File: src/rtl/pipe_hazard_ctrl_pkg.sv
// Shared definitions for the pipeline hazard/forwarding controller.
// Holds the forward-select encoding, the default stage indices and the
// scoreboard entry flag layout.
package pipe_hazard_ctrl_pkg;

    // Forward select value meaning "read the register file"
    localparam int unsigned FWD_REGFILE = 0;

    // Scoreboard index of each stage after ID
    localparam int unsigned STAGE_EX  = 0;
    localparam int unsigned STAGE_MEM = 1;
    localparam int unsigned STAGE_WB  = 2;

    // Per-entry control flags; the destination address is kept alongside
    typedef struct packed {
        logic v;   // entry holds a real instruction
        logic wr;  // instruction writes a register
        logic ld;  // instruction is a load
    } sb_flags_t;

endpackage

File: src/rtl/pipe_hazard_ctrl_hazard_match.sv
// Combinational compare of one ID source port against every scoreboard entry.
// Ports:
//   src, ruse          source register and its "actually read" qualifier
//   sb_flags, sb_waddr scoreboard contents, entry i address at [i*ADDR_W +: ADDR_W]
//   hit_c              some in-flight writer matches
//   idx_c              youngest match position as seen from EX (i+1)
//   load_block_c       a matching load is too young to forward
module pipe_hazard_ctrl_hazard_match
    import pipe_hazard_ctrl_pkg::*;
#(
    parameter int unsigned ADDR_W     = 5,
    parameter int unsigned FWD_DEPTH  = 3,
    parameter int unsigned LOAD_READY = 2,
    parameter int unsigned SEL_W      = 2
) (
    input  logic [ADDR_W-1:0]           src,
    input  logic                        ruse,
    input  sb_flags_t [FWD_DEPTH-1:0]   sb_flags,
    input  logic [FWD_DEPTH*ADDR_W-1:0] sb_waddr,
    output logic                        hit_c,
    output logic [SEL_W-1:0]            idx_c,
    output logic                        load_block_c
);

    // Scan youngest to oldest; the first hit fixes the forward position
    always_comb begin
        logic m;
        m            = 1'b0;
        hit_c        = 1'b0;
        idx_c        = '0;
        load_block_c = 1'b0;
        for (int unsigned i = 0; i < FWD_DEPTH; i++) begin
            m = ruse && sb_flags[i].v && sb_flags[i].wr
                && (sb_waddr[i*ADDR_W +: ADDR_W] != '0)
                && (sb_waddr[i*ADDR_W +: ADDR_W] == src);
            if (m && !hit_c) begin
                hit_c = 1'b1;
                idx_c = SEL_W'(i + 1);
            end
            // Consumer would reach EX with the load at i+1, before its data exists
            if (m && sb_flags[i].ld && (i + 1 < LOAD_READY)) begin
                load_block_c = 1'b1;
            end
        end
    end

endmodule

File: src/rtl/pipe_hazard_ctrl.sv
// Hazard/forwarding controller for the 5-stage pipeline.
// Tracks in-flight writers in a shift-register scoreboard (sb[0]=EX ...),
// produces load-use stall, IF/ID and ID/EX flushes, registered per-port
// forward selects and saturating stall/flush cycle counters.
// Ports:
//   clk, reset                     clock, async active-low reset
//   id_valid/regwr/memread/waddr   ID instruction description
//   id_raddr, id_ruse              ID source registers and read enables
//   id_jump, ex_br_taken           control-flow redirects
//   stall, flush_if_id, flush_id_ex  combinational pipeline controls
//   fwd_sel                        registered, per port: 0 = regfile, k = sb[k]
//   stall_cnt, flush_cnt           saturating event counters
module pipe_hazard_ctrl
    import pipe_hazard_ctrl_pkg::*;
#(
    parameter  int unsigned ADDR_W     = 5,
    parameter  int unsigned N_RD       = 2,
    parameter  int unsigned FWD_DEPTH  = STAGE_WB + 1,
    parameter  int unsigned LOAD_READY = STAGE_WB,
    parameter  int unsigned CNT_W      = 16,
    localparam int unsigned SEL_W      = $clog2(FWD_DEPTH + 1)
) (
    input  logic                     clk,
    input  logic                     reset,
    input  logic                     id_valid,
    input  logic                     id_regwr,
    input  logic                     id_memread,
    input  logic [ADDR_W-1:0]        id_waddr,
    input  logic [N_RD*ADDR_W-1:0]   id_raddr,
    input  logic [N_RD-1:0]          id_ruse,
    input  logic                     id_jump,
    input  logic                     ex_br_taken,
    output logic                     stall,
    output logic                     flush_if_id,
    output logic                     flush_id_ex,
    output logic [N_RD*SEL_W-1:0]    fwd_sel,
    output logic [CNT_W-1:0]         stall_cnt,
    output logic [CNT_W-1:0]         flush_cnt
);

    sb_flags_t [FWD_DEPTH-1:0]   sb_flags;
    logic [FWD_DEPTH*ADDR_W-1:0] sb_waddr;
    logic [N_RD-1:0]             hit;
    logic [N_RD-1:0]             load_block;
    logic [N_RD*SEL_W-1:0]       idx;
    logic [N_RD*SEL_W-1:0]       fwd_next;
    logic                        issue;

    // One comparator per read port
    for (genvar p = 0; p < int'(N_RD); p++) begin : g_port
        pipe_hazard_ctrl_hazard_match #(
            .ADDR_W    (ADDR_W),
            .FWD_DEPTH (FWD_DEPTH),
            .LOAD_READY(LOAD_READY),
            .SEL_W     (SEL_W)
        ) u_match (
            .src         (id_raddr[p*ADDR_W +: ADDR_W]),
            .ruse        (id_ruse[p]),
            .sb_flags    (sb_flags),
            .sb_waddr    (sb_waddr),
            .hit_c       (hit[p]),
            .idx_c       (idx[p*SEL_W +: SEL_W]),
            .load_block_c(load_block[p])
        );
    end

    // Taken branch beats stall, stall beats jump
    assign stall       = id_valid && !ex_br_taken && (|load_block);
    assign issue       = id_valid && !stall && !ex_br_taken;
    assign flush_id_ex = ex_br_taken;
    assign flush_if_id = ex_br_taken || (id_jump && issue);

    // Forward only from positions the bypass network covers; older writers
    // have reached the regfile, which writes before it reads
    always_comb begin
        fwd_next = '0;
        for (int unsigned p = 0; p < N_RD; p++) begin
            if (issue && hit[p] && (32'(idx[p*SEL_W +: SEL_W]) < FWD_DEPTH)) begin
                fwd_next[p*SEL_W +: SEL_W] = idx[p*SEL_W +: SEL_W];
            end else begin
                fwd_next[p*SEL_W +: SEL_W] = SEL_W'(FWD_REGFILE);
            end
        end
    end

    // Scoreboard shift; a non-issuing cycle enters as a bubble
    always_ff @(posedge clk or negedge reset) begin
        if (!reset) begin
            sb_flags <= '0;
            sb_waddr <= '0;
        end else begin
            sb_flags[0]            <= issue ? {1'b1, id_regwr, id_memread} : '0;
            sb_waddr[ADDR_W-1:0]   <= issue ? id_waddr : '0;
            for (int unsigned i = 1; i < FWD_DEPTH; i++) begin
                sb_flags[i]                   <= sb_flags[i-1];
                sb_waddr[i*ADDR_W +: ADDR_W]  <= sb_waddr[(i-1)*ADDR_W +: ADDR_W];
            end
        end
    end

    // Forward selects follow the instruction into EX
    always_ff @(posedge clk or negedge reset) begin
        if (!reset) begin
            fwd_sel <= '0;
        end else begin
            fwd_sel <= fwd_next;
        end
    end

    // Saturating event counters
    always_ff @(posedge clk or negedge reset) begin
        if (!reset) begin
            stall_cnt <= '0;
            flush_cnt <= '0;
        end else begin
            if (stall && (stall_cnt != '1)) begin
                stall_cnt <= stall_cnt + CNT_W'(1);
            end
            if (flush_if_id && (flush_cnt != '1)) begin
                flush_cnt <= flush_cnt + CNT_W'(1);
            end
        end
    end

endmodule

File: config.mk
export PLATFORM = asap7
export DESIGN_NAME = pipe_hazard_ctrl
export DESIGN_NICKNAME = d
export VERILOG_FILES = /design/src/rtl/pipe_hazard_ctrl_pkg.sv /design/src/rtl/pipe_hazard_ctrl_hazard_match.sv /design/src/rtl/pipe_hazard_ctrl.sv
export SDC_FILE = /design/constraint.sdc
export NUM_CORES = 1
export LEC_CHECK = 0
export BUFFER_PORTS_ARGS = -buffer_cell BUFx2_ASAP7_75t_R
export CELL_PAD_IN_SITES_DETAIL_PLACEMENT = 0
export CELL_PAD_IN_SITES_GLOBAL_PLACEMENT = 1
export CORE_ASPECT_RATIO = 1.4
export CORE_UTILIZATION = 40
export CORNER = WC
export CTS_BUF_LIST = BUFx4_ASAP7_75t_R BUFx8_ASAP7_75t_R
export DETAILED_ROUTE_END_ITERATION = 12
export PLACE_DENSITY_LB_ADDON = 0.12
export SKIP_CTS_REPAIR_TIMING = 1
export SLEW_MARGIN = 25
export SYNTH_ARGS = -nofsm -noshare
export SYNTH_HDL_FRONTEND = slang
export SYNTH_SLANG_ARGS = --single-unit
File: constraint.sdc
# times in ps, capacitances in fF
create_clock -name clk -period 1380 [get_ports clk]
set_input_delay 138 -clock clk [delete_from_list [all_inputs] [get_ports clk]]
set_output_delay 138 -clock clk [all_outputs]
set_load 0.5 [all_outputs]
==> impl_metrics.yaml, run 1 <==
die:
  dieWidth_um: 10.27
  rows: 42
  dieHeight_um: 13.57
  ioPinCount: 63
  design.die.area_um2: 139.3
  start_util_pct: 41.10
  core_area_um2: 93.08
drt:
  wl_per_cell_um: 1.464
  drt_wl_total_um: 653
  drt_iter0_drc: 25
  firstDrtPassIters: 2
  routed-wl-m3_um: 340
  vias_per_cell: 5.392
  ant_nets: 0
  wl_m4_um: 46
  num_vias: 2405
  drc: 0
  wirelength_m2_um: 230
yosys:
  synth_xor_area_share_pct: 17.64
  synth_simple_gate_area_share_pct: 19.36
  ys_types: 27
  synthesis.area_um2: 38.26
  ys_top_cells_by_count: "DFFASRHQNx1 (51), INVx1 (49), XNOR2x2 (17), OR3x1 (14)"
  netlist_top_cells_area: "DFFASRHQNx1 (51%), XNOR2x2 (7.1%), INVx1 (5.6%)"
  yosysTopAreaCell: "DFFASRHQNx1"
  syn_inst: 245
  synth_ff_type: "DFFASRHQNx1"
  synthAdderAreaFrac_pct: 0
  ys_seq_area_share_pct: 50.53
  synth_compound_area_share_pct: 5.450
  synth.most_common_cell: "DFFASRHQNx1"
  synth_top_cell_area_share_pct: 50.53
  ys_ff_latch: 51
  synth_comb_area_leader: "simple AND/OR/NAND/NOR gates"
  avgSynthCellArea_um2: 0.1562
  synthArstFlopShare_pct: 100.0
  yosys_warnings: 1
critical_path:
  cp.arrival_ps: 549
  critPathLaunchType: "flip-flop"
  crit_type: "flip-flop to output pin"
  critPathRequiredTime_ps: 1242
  path_max_fanout: 5
  endpoint_kind: "output pin"
layout:
  drive_gt1_share_pct: 35.08
  nNetsFinal: 385
  area_delta_synth_final_pct: 24.77
  n_antenna_cell: 0
pwr:
  p_leak_nw: 447.0
  internal_power_mw: 0.05343
  sw_frac_of_total_pct: 34.41
  switchingPower_mw: 0.02826
  pwr-share-seq_pct: 47.9
  p_comb_share_pct: 32.5
  peakVddDrop_mv: 0.6794
  p_per_area_nw_per_um2: 1721
  clockPowerShare_pct: 19.7
sta:
  fin_setup_tns_ps: 0
  relSlewSlack_pct: 43.84
  post-route-period-util_pct: 49.82
  timing.hold.ws_ps: 71.60
  drv_slew: 0
  hold_viol: 0
  setup-violations-final: 0
  tightest_slew_ps: 179.7
  clock_skew_ps: 5.167
  rsz0062_at_grt: "no"
  period_minus_slack_ps: 687.5
  max_freq_ghz: 1.455
global_routing:
  grt_usage_pct: 6.072
  grt_pass1_wl_um: 1085
  grt_max_degree: 28
  overflow: 0
  grt_pass1_vias: 2442
clock_network:
  cts_tree: "built"
  cts_num_sinks: 51
  clock_latency_ps: 84
  cts.reportedPaths.clkPinSlew_ps: 41
  cts_made_buffers: 5
  htree_levels: 2
  clock_path_buffers: 2
  root_buffer: "BUFx4"
place:
  dp_hpwl_um: 523.7
  gp_congestion: 0.4994
  numPortBuffers: 62
run:
  maxCapViolations: 0
outcome:
  status: "finished, final reports clean"
hold_path:
  hp-class: "input port to asynchronous set/reset pin"
sequential cells by signal (all words and copies together), names as in the netlist:
| register | flops |
|---|---|
| flush_cnt | 16 |
| stall_cnt | 16 |
| sb_waddr | 10 |
| sb_flags | 5 |
| fwd_sel | 4 |
power by group through the flow:
stage                     combinational [mW]  clock (mW)  sequential (mW)
after floorplan                       0.0184           0           0.0392
after detailed placement              0.0269           0           0.0402
after global placement                0.0268           0           0.0401
after CTS                             0.0270      0.0166           0.0394
after global routing                  0.0283      0.0175           0.0399
final                                 0.0267      0.0161           0.0393
kinds of logic after synthesis:
family,Yosys count
XOR/XNOR,41
flip-flops,51
other,1
buffers and inverters,54
AO/OA/AOI/OAI,19
AND/OR/NAND/NOR,79
through the flow:
step	cell area [µm²]	setup slack (ps)	std cells	power [mW]	utilization, %
global route	47.73	670.8	446	0.08574	51.28
finish	47.73	692.5	446	0.08214	51.28
detailed placement	47.05	741.1	438	0.06716	50.55
CTS	47.73	687.3	446	0.08310	51.28
floorplan	40.44	811.4	295	0.05759	-
global placement	47.05	741.2	438	0.06695	50.55
cell usage in the layout (no fill, tap or decap), drive strengths merged:
cell type / n
AO21: 5
AND4: 9
DFFASRHQN: 51
AND5: 1
NOR2: 11
OR5: 6
OA21: 3
XNOR2: 29
BUF: 68
OAI21: 2
NAND2: 4
AOI211: 1
OR4: 6
AND3: 8
OR2: 8
AND2: 12
XOR2: 12
OA211: 1
AOI21: 7
INV: 53
TIEHI: 51
OR3: 14
critical path: stages, from the launching register on:
cell and delay [ps]:
DFFASRHQNx1 116, XNOR2x2 65, OR4x1 57, OR5x1 97, AO21x1 49, AOI21x1 29, INVx1 21, BUFx2 31
path summary, 6_finish.rpt:
path	start	end	slack [ps]	cells past startpoint
min in group clk	id_waddr[3]	sb_waddr[3]$_DFF_PN0_	76	2
max reg2reg	flush_cnt[0]$_DFFE_PN0P_	flush_cnt[6]$_DFFE_PN0P_	772	7
min reg2reg	sb_flags[2]$_DFF_PN0_	sb_flags[5]$_DFF_PN0_	79	1
max in group asynchronous	reset	flush_cnt[8]$_DFFE_PN0P_	1124	2
min	reset	flush_cnt[0]$_DFFE_PN0P_	72	1
max	sb_waddr[0]$_DFF_PN0_	flush_if_id	693	7
cell type report:
| type | instances | area, µm² |
|---|---|---|
| inverters | 50 | 2.202 |
| clock buffers | 5 | 0.5103 |
| multi-input cells | 139 | 16.24 |
| fillers | 554 | 45.34 |
| clock inverters | 3 | 0.1750 |
| well taps | 84 | 2.449 |
| tie cells | 51 | 2.231 |
| flip-flops and latches | 51 | 19.33 |
| repair buffers | 63 | 4.593 |
metal layers:
layer / global-route usage [%] / vias to the layer above / part of all wire (%)
M3: 13.28 / 104 / 52
M6: 0 / 0 / 0
M4: 2.414 / 38 / 7.0
M7: 0 / - / 0
M1: - / 933 / -
M5: 2.686 / 0 / 5.4
M2: 11.29 / 1330 / 35
Note: power is estimated with default switching activity, not from simulation.
==> run 2: changes to the inputs <==
==> constraint.sdc (replaced) <==
# times in ps, capacitances in fF
create_clock -name clk -period 620 [get_ports clk]
set_input_delay 62 -clock clk [delete_from_list [all_inputs] [get_ports clk]]
set_output_delay 62 -clock clk [all_outputs]
set_load 0.5 [all_outputs]
==> run 2 against run 1 <==
Register-to-register slack got worse by 740 ps. Setup slack got worse by 670 ps. Clock power increased to 2.8 times the previous value. Total power increased by 140%. Flip-flop and latch count unchanged. Sequential share of layout area decreased by 2.0 points. First-iteration DRC count increased by 52%. Final cell count increased by 5.8%. Clock-buffer cell count increased by 3. Combinational power increased by 140%. Highest routed layer unchanged. Hold slack got worse by 61 ps.
==> impl_metrics.yaml, run 2 (synthesis results as in run 1) <==
die:
  start_util_pct: 41.10
  ioPinCount: 63
  core_area_um2: 93.08
  design.die.area_um2: 139.3
  dieWidth_um: 10.27
  dieHeight_um: 13.57
  rows: 42
drt:
  num_vias: 2497
  wirelength_m2_um: 243
  routed-wl-m3_um: 351
  drt_wl_total_um: 672
  topRoutingLayerUsed: "M5"
  firstDrtPassIters: 2
  wl_per_cell_um: 1.424
  vias_per_cell: 5.290
  ant_nets: 0
  drc: 0
  drt_iter0_drc: 38
  wl_m4_um: 43
sta:
  drv_slew: 0
  tightest_slew_ps: 136.5
  period_minus_slack_ps: 598.1
  relSlewSlack_pct: 57.35
  setup-violations-final: 0
  timing.hold.ws_ps: 10.93
  max_freq_ghz: 1.672
  clock_skew_ps: 5.051
  post-route-period-util_pct: 96.48
  hold_viol: 0
global_routing:
  grt_max_degree: 32
  overflow: 0
  grt_pass1_wl_um: 1132
  grt_pass1_vias: 2491
  grt_usage_pct: 6.261
outcome:
  status: "finished, final reports clean"
pwr:
  finalPower_mw: 0.1950
  p_leak_nw: 492.1
  p_per_area_nw_per_um2: 3886
  peakVddDrop_mv: 1.385
place:
  dp_hpwl_um: 538
  numPortBuffers: 62
  gp_congestion: 0.5089
  post_dp_cell_area_um2: 47.63
layout:
  area_delta_synth_final_pct: 31.17
  final_cell_area_um2: 50.18
  final_cell_mix: "BUFx2 (86), DFFASRHQNx1 (51), TIEHIx1 (51)"
  nNetsFinal: 411
  final_common_cell: "BUFx2"
  n_antenna_cell: 0
  largestRegisters: "flush_cnt: 16 flops, stall_cnt: 16 flops, sb_waddr: 10 flops"
  fin_util_pct: 53.92
  drive_gt1_share_pct: 39.43
critical_path:
  crit_slowest_cell: "DFFASRHQNx1"
  cpPeakStageDelay_ps: 110
  cp_num_buf_inv: 2
  crit_path_frequent_cell: "BUFx2"
  path_max_fanout: 5
  critPathRequiredTime_ps: 558
  endpoint_kind: "output pin"
  crit_chain: "XNOR2x2, OR4x1, OR5x1, BUFx2, AOI21x1, BUFx2"
  cp.arrival_ps: 536
  path_delay_family: "simple AND/OR/NAND/NOR gates"
  critPathLaunchType: "flip-flop"
  crit_type: "flip-flop to output pin"
run:
  maxCapViolations: 0
clock_network:
  cts_tree: "built"
  cts_made_buffers: 5
  root_buffer: "BUFx4"
  htree_levels: 2
  cts_num_sinks: 51
  clock_path_buffers: 2
  cts.reportedPaths.clkPinSlew_ps: 41
  clock_latency_ps: 84
hold_path:
  hp-class: "input port to asynchronous set/reset pin"
## run 2: cell types whose count changed in the layout (fill, tap and decap cells not counted)
cell    change
BUFx2      +23
BUFx8       +2
INVx2       -3
BUFx10      +2
BUFx3       +1
BUFx4       +1
## run 2: per-layer routing
metal  up-vias  global-route usage, %
M1         988                      -
M2        1363                  12.14
M3         110                  13.48
M4          36                  2.442
M5           0                  2.535
M6           0                      0
M7           -                      0
## run 2: area by class of cell
cell class,instances,area [µm²]
Multi-Input combinational cell,139,16.24
Tie cell,51,2.231
Clock buffer,8,0.9623
Inverter,50,2.202
Timing Repair Buffer,89,6.765
Tap cell,84,2.449
Sequential cell,51,19.33
Fill cell,539,42.89
## run 2: worst reg2reg max path: stages, from the launching register on
cell	delay [ps]
DFFASRHQNx1	110
XNOR2x2	63
OR4x1	56
OR5x1	93
BUFx2	43
AOI21x1	43
NAND2x2	43
OR4x1	67
XNOR2x2	45
## run 2: metrics by stage
step	setup TNS [ps]	cells	setup slack [ps]
floorplan	0	295	57.27
global placement	0	446	38.28
detailed placement	0	446	32.72
CTS	0	454	8.746
global route	-0.1105	472	-0.1105
finish	0	472	21.85
## run 2: worst paths after layout
path	start	end	slack [ps]	depth (start not counted)
hold reg to reg	sb_flags[2]$_DFF_PN0_	sb_flags[5]$_DFF_PN0_	74	1
min in group clk	id_ruse[1]	fwd_sel[3]$_DFF_PN0_	20	3
setup / recovery	sb_waddr[0]$_DFF_PN0_	stall	22	6
max in group asynchronous	reset	sb_waddr[3]$_DFF_PN0_	492	4
setup reg to reg	sb_waddr[0]$_DFF_PN0_	stall_cnt[4]$_DFFE_PN0P_	30	8
hold / removal	reset	flush_cnt[9]$_DFFE_PN0P_	11	3
## run 2: where the power goes
group          total [mW]  leakage, nW  internal, mW  switching [mW]
clock network      0.0449         16.5        0.0221          0.0228
logic              0.0641          364        0.0352          0.0285
registers          0.0860          112        0.0738          0.0122
total               0.195          492         0.131          0.0634
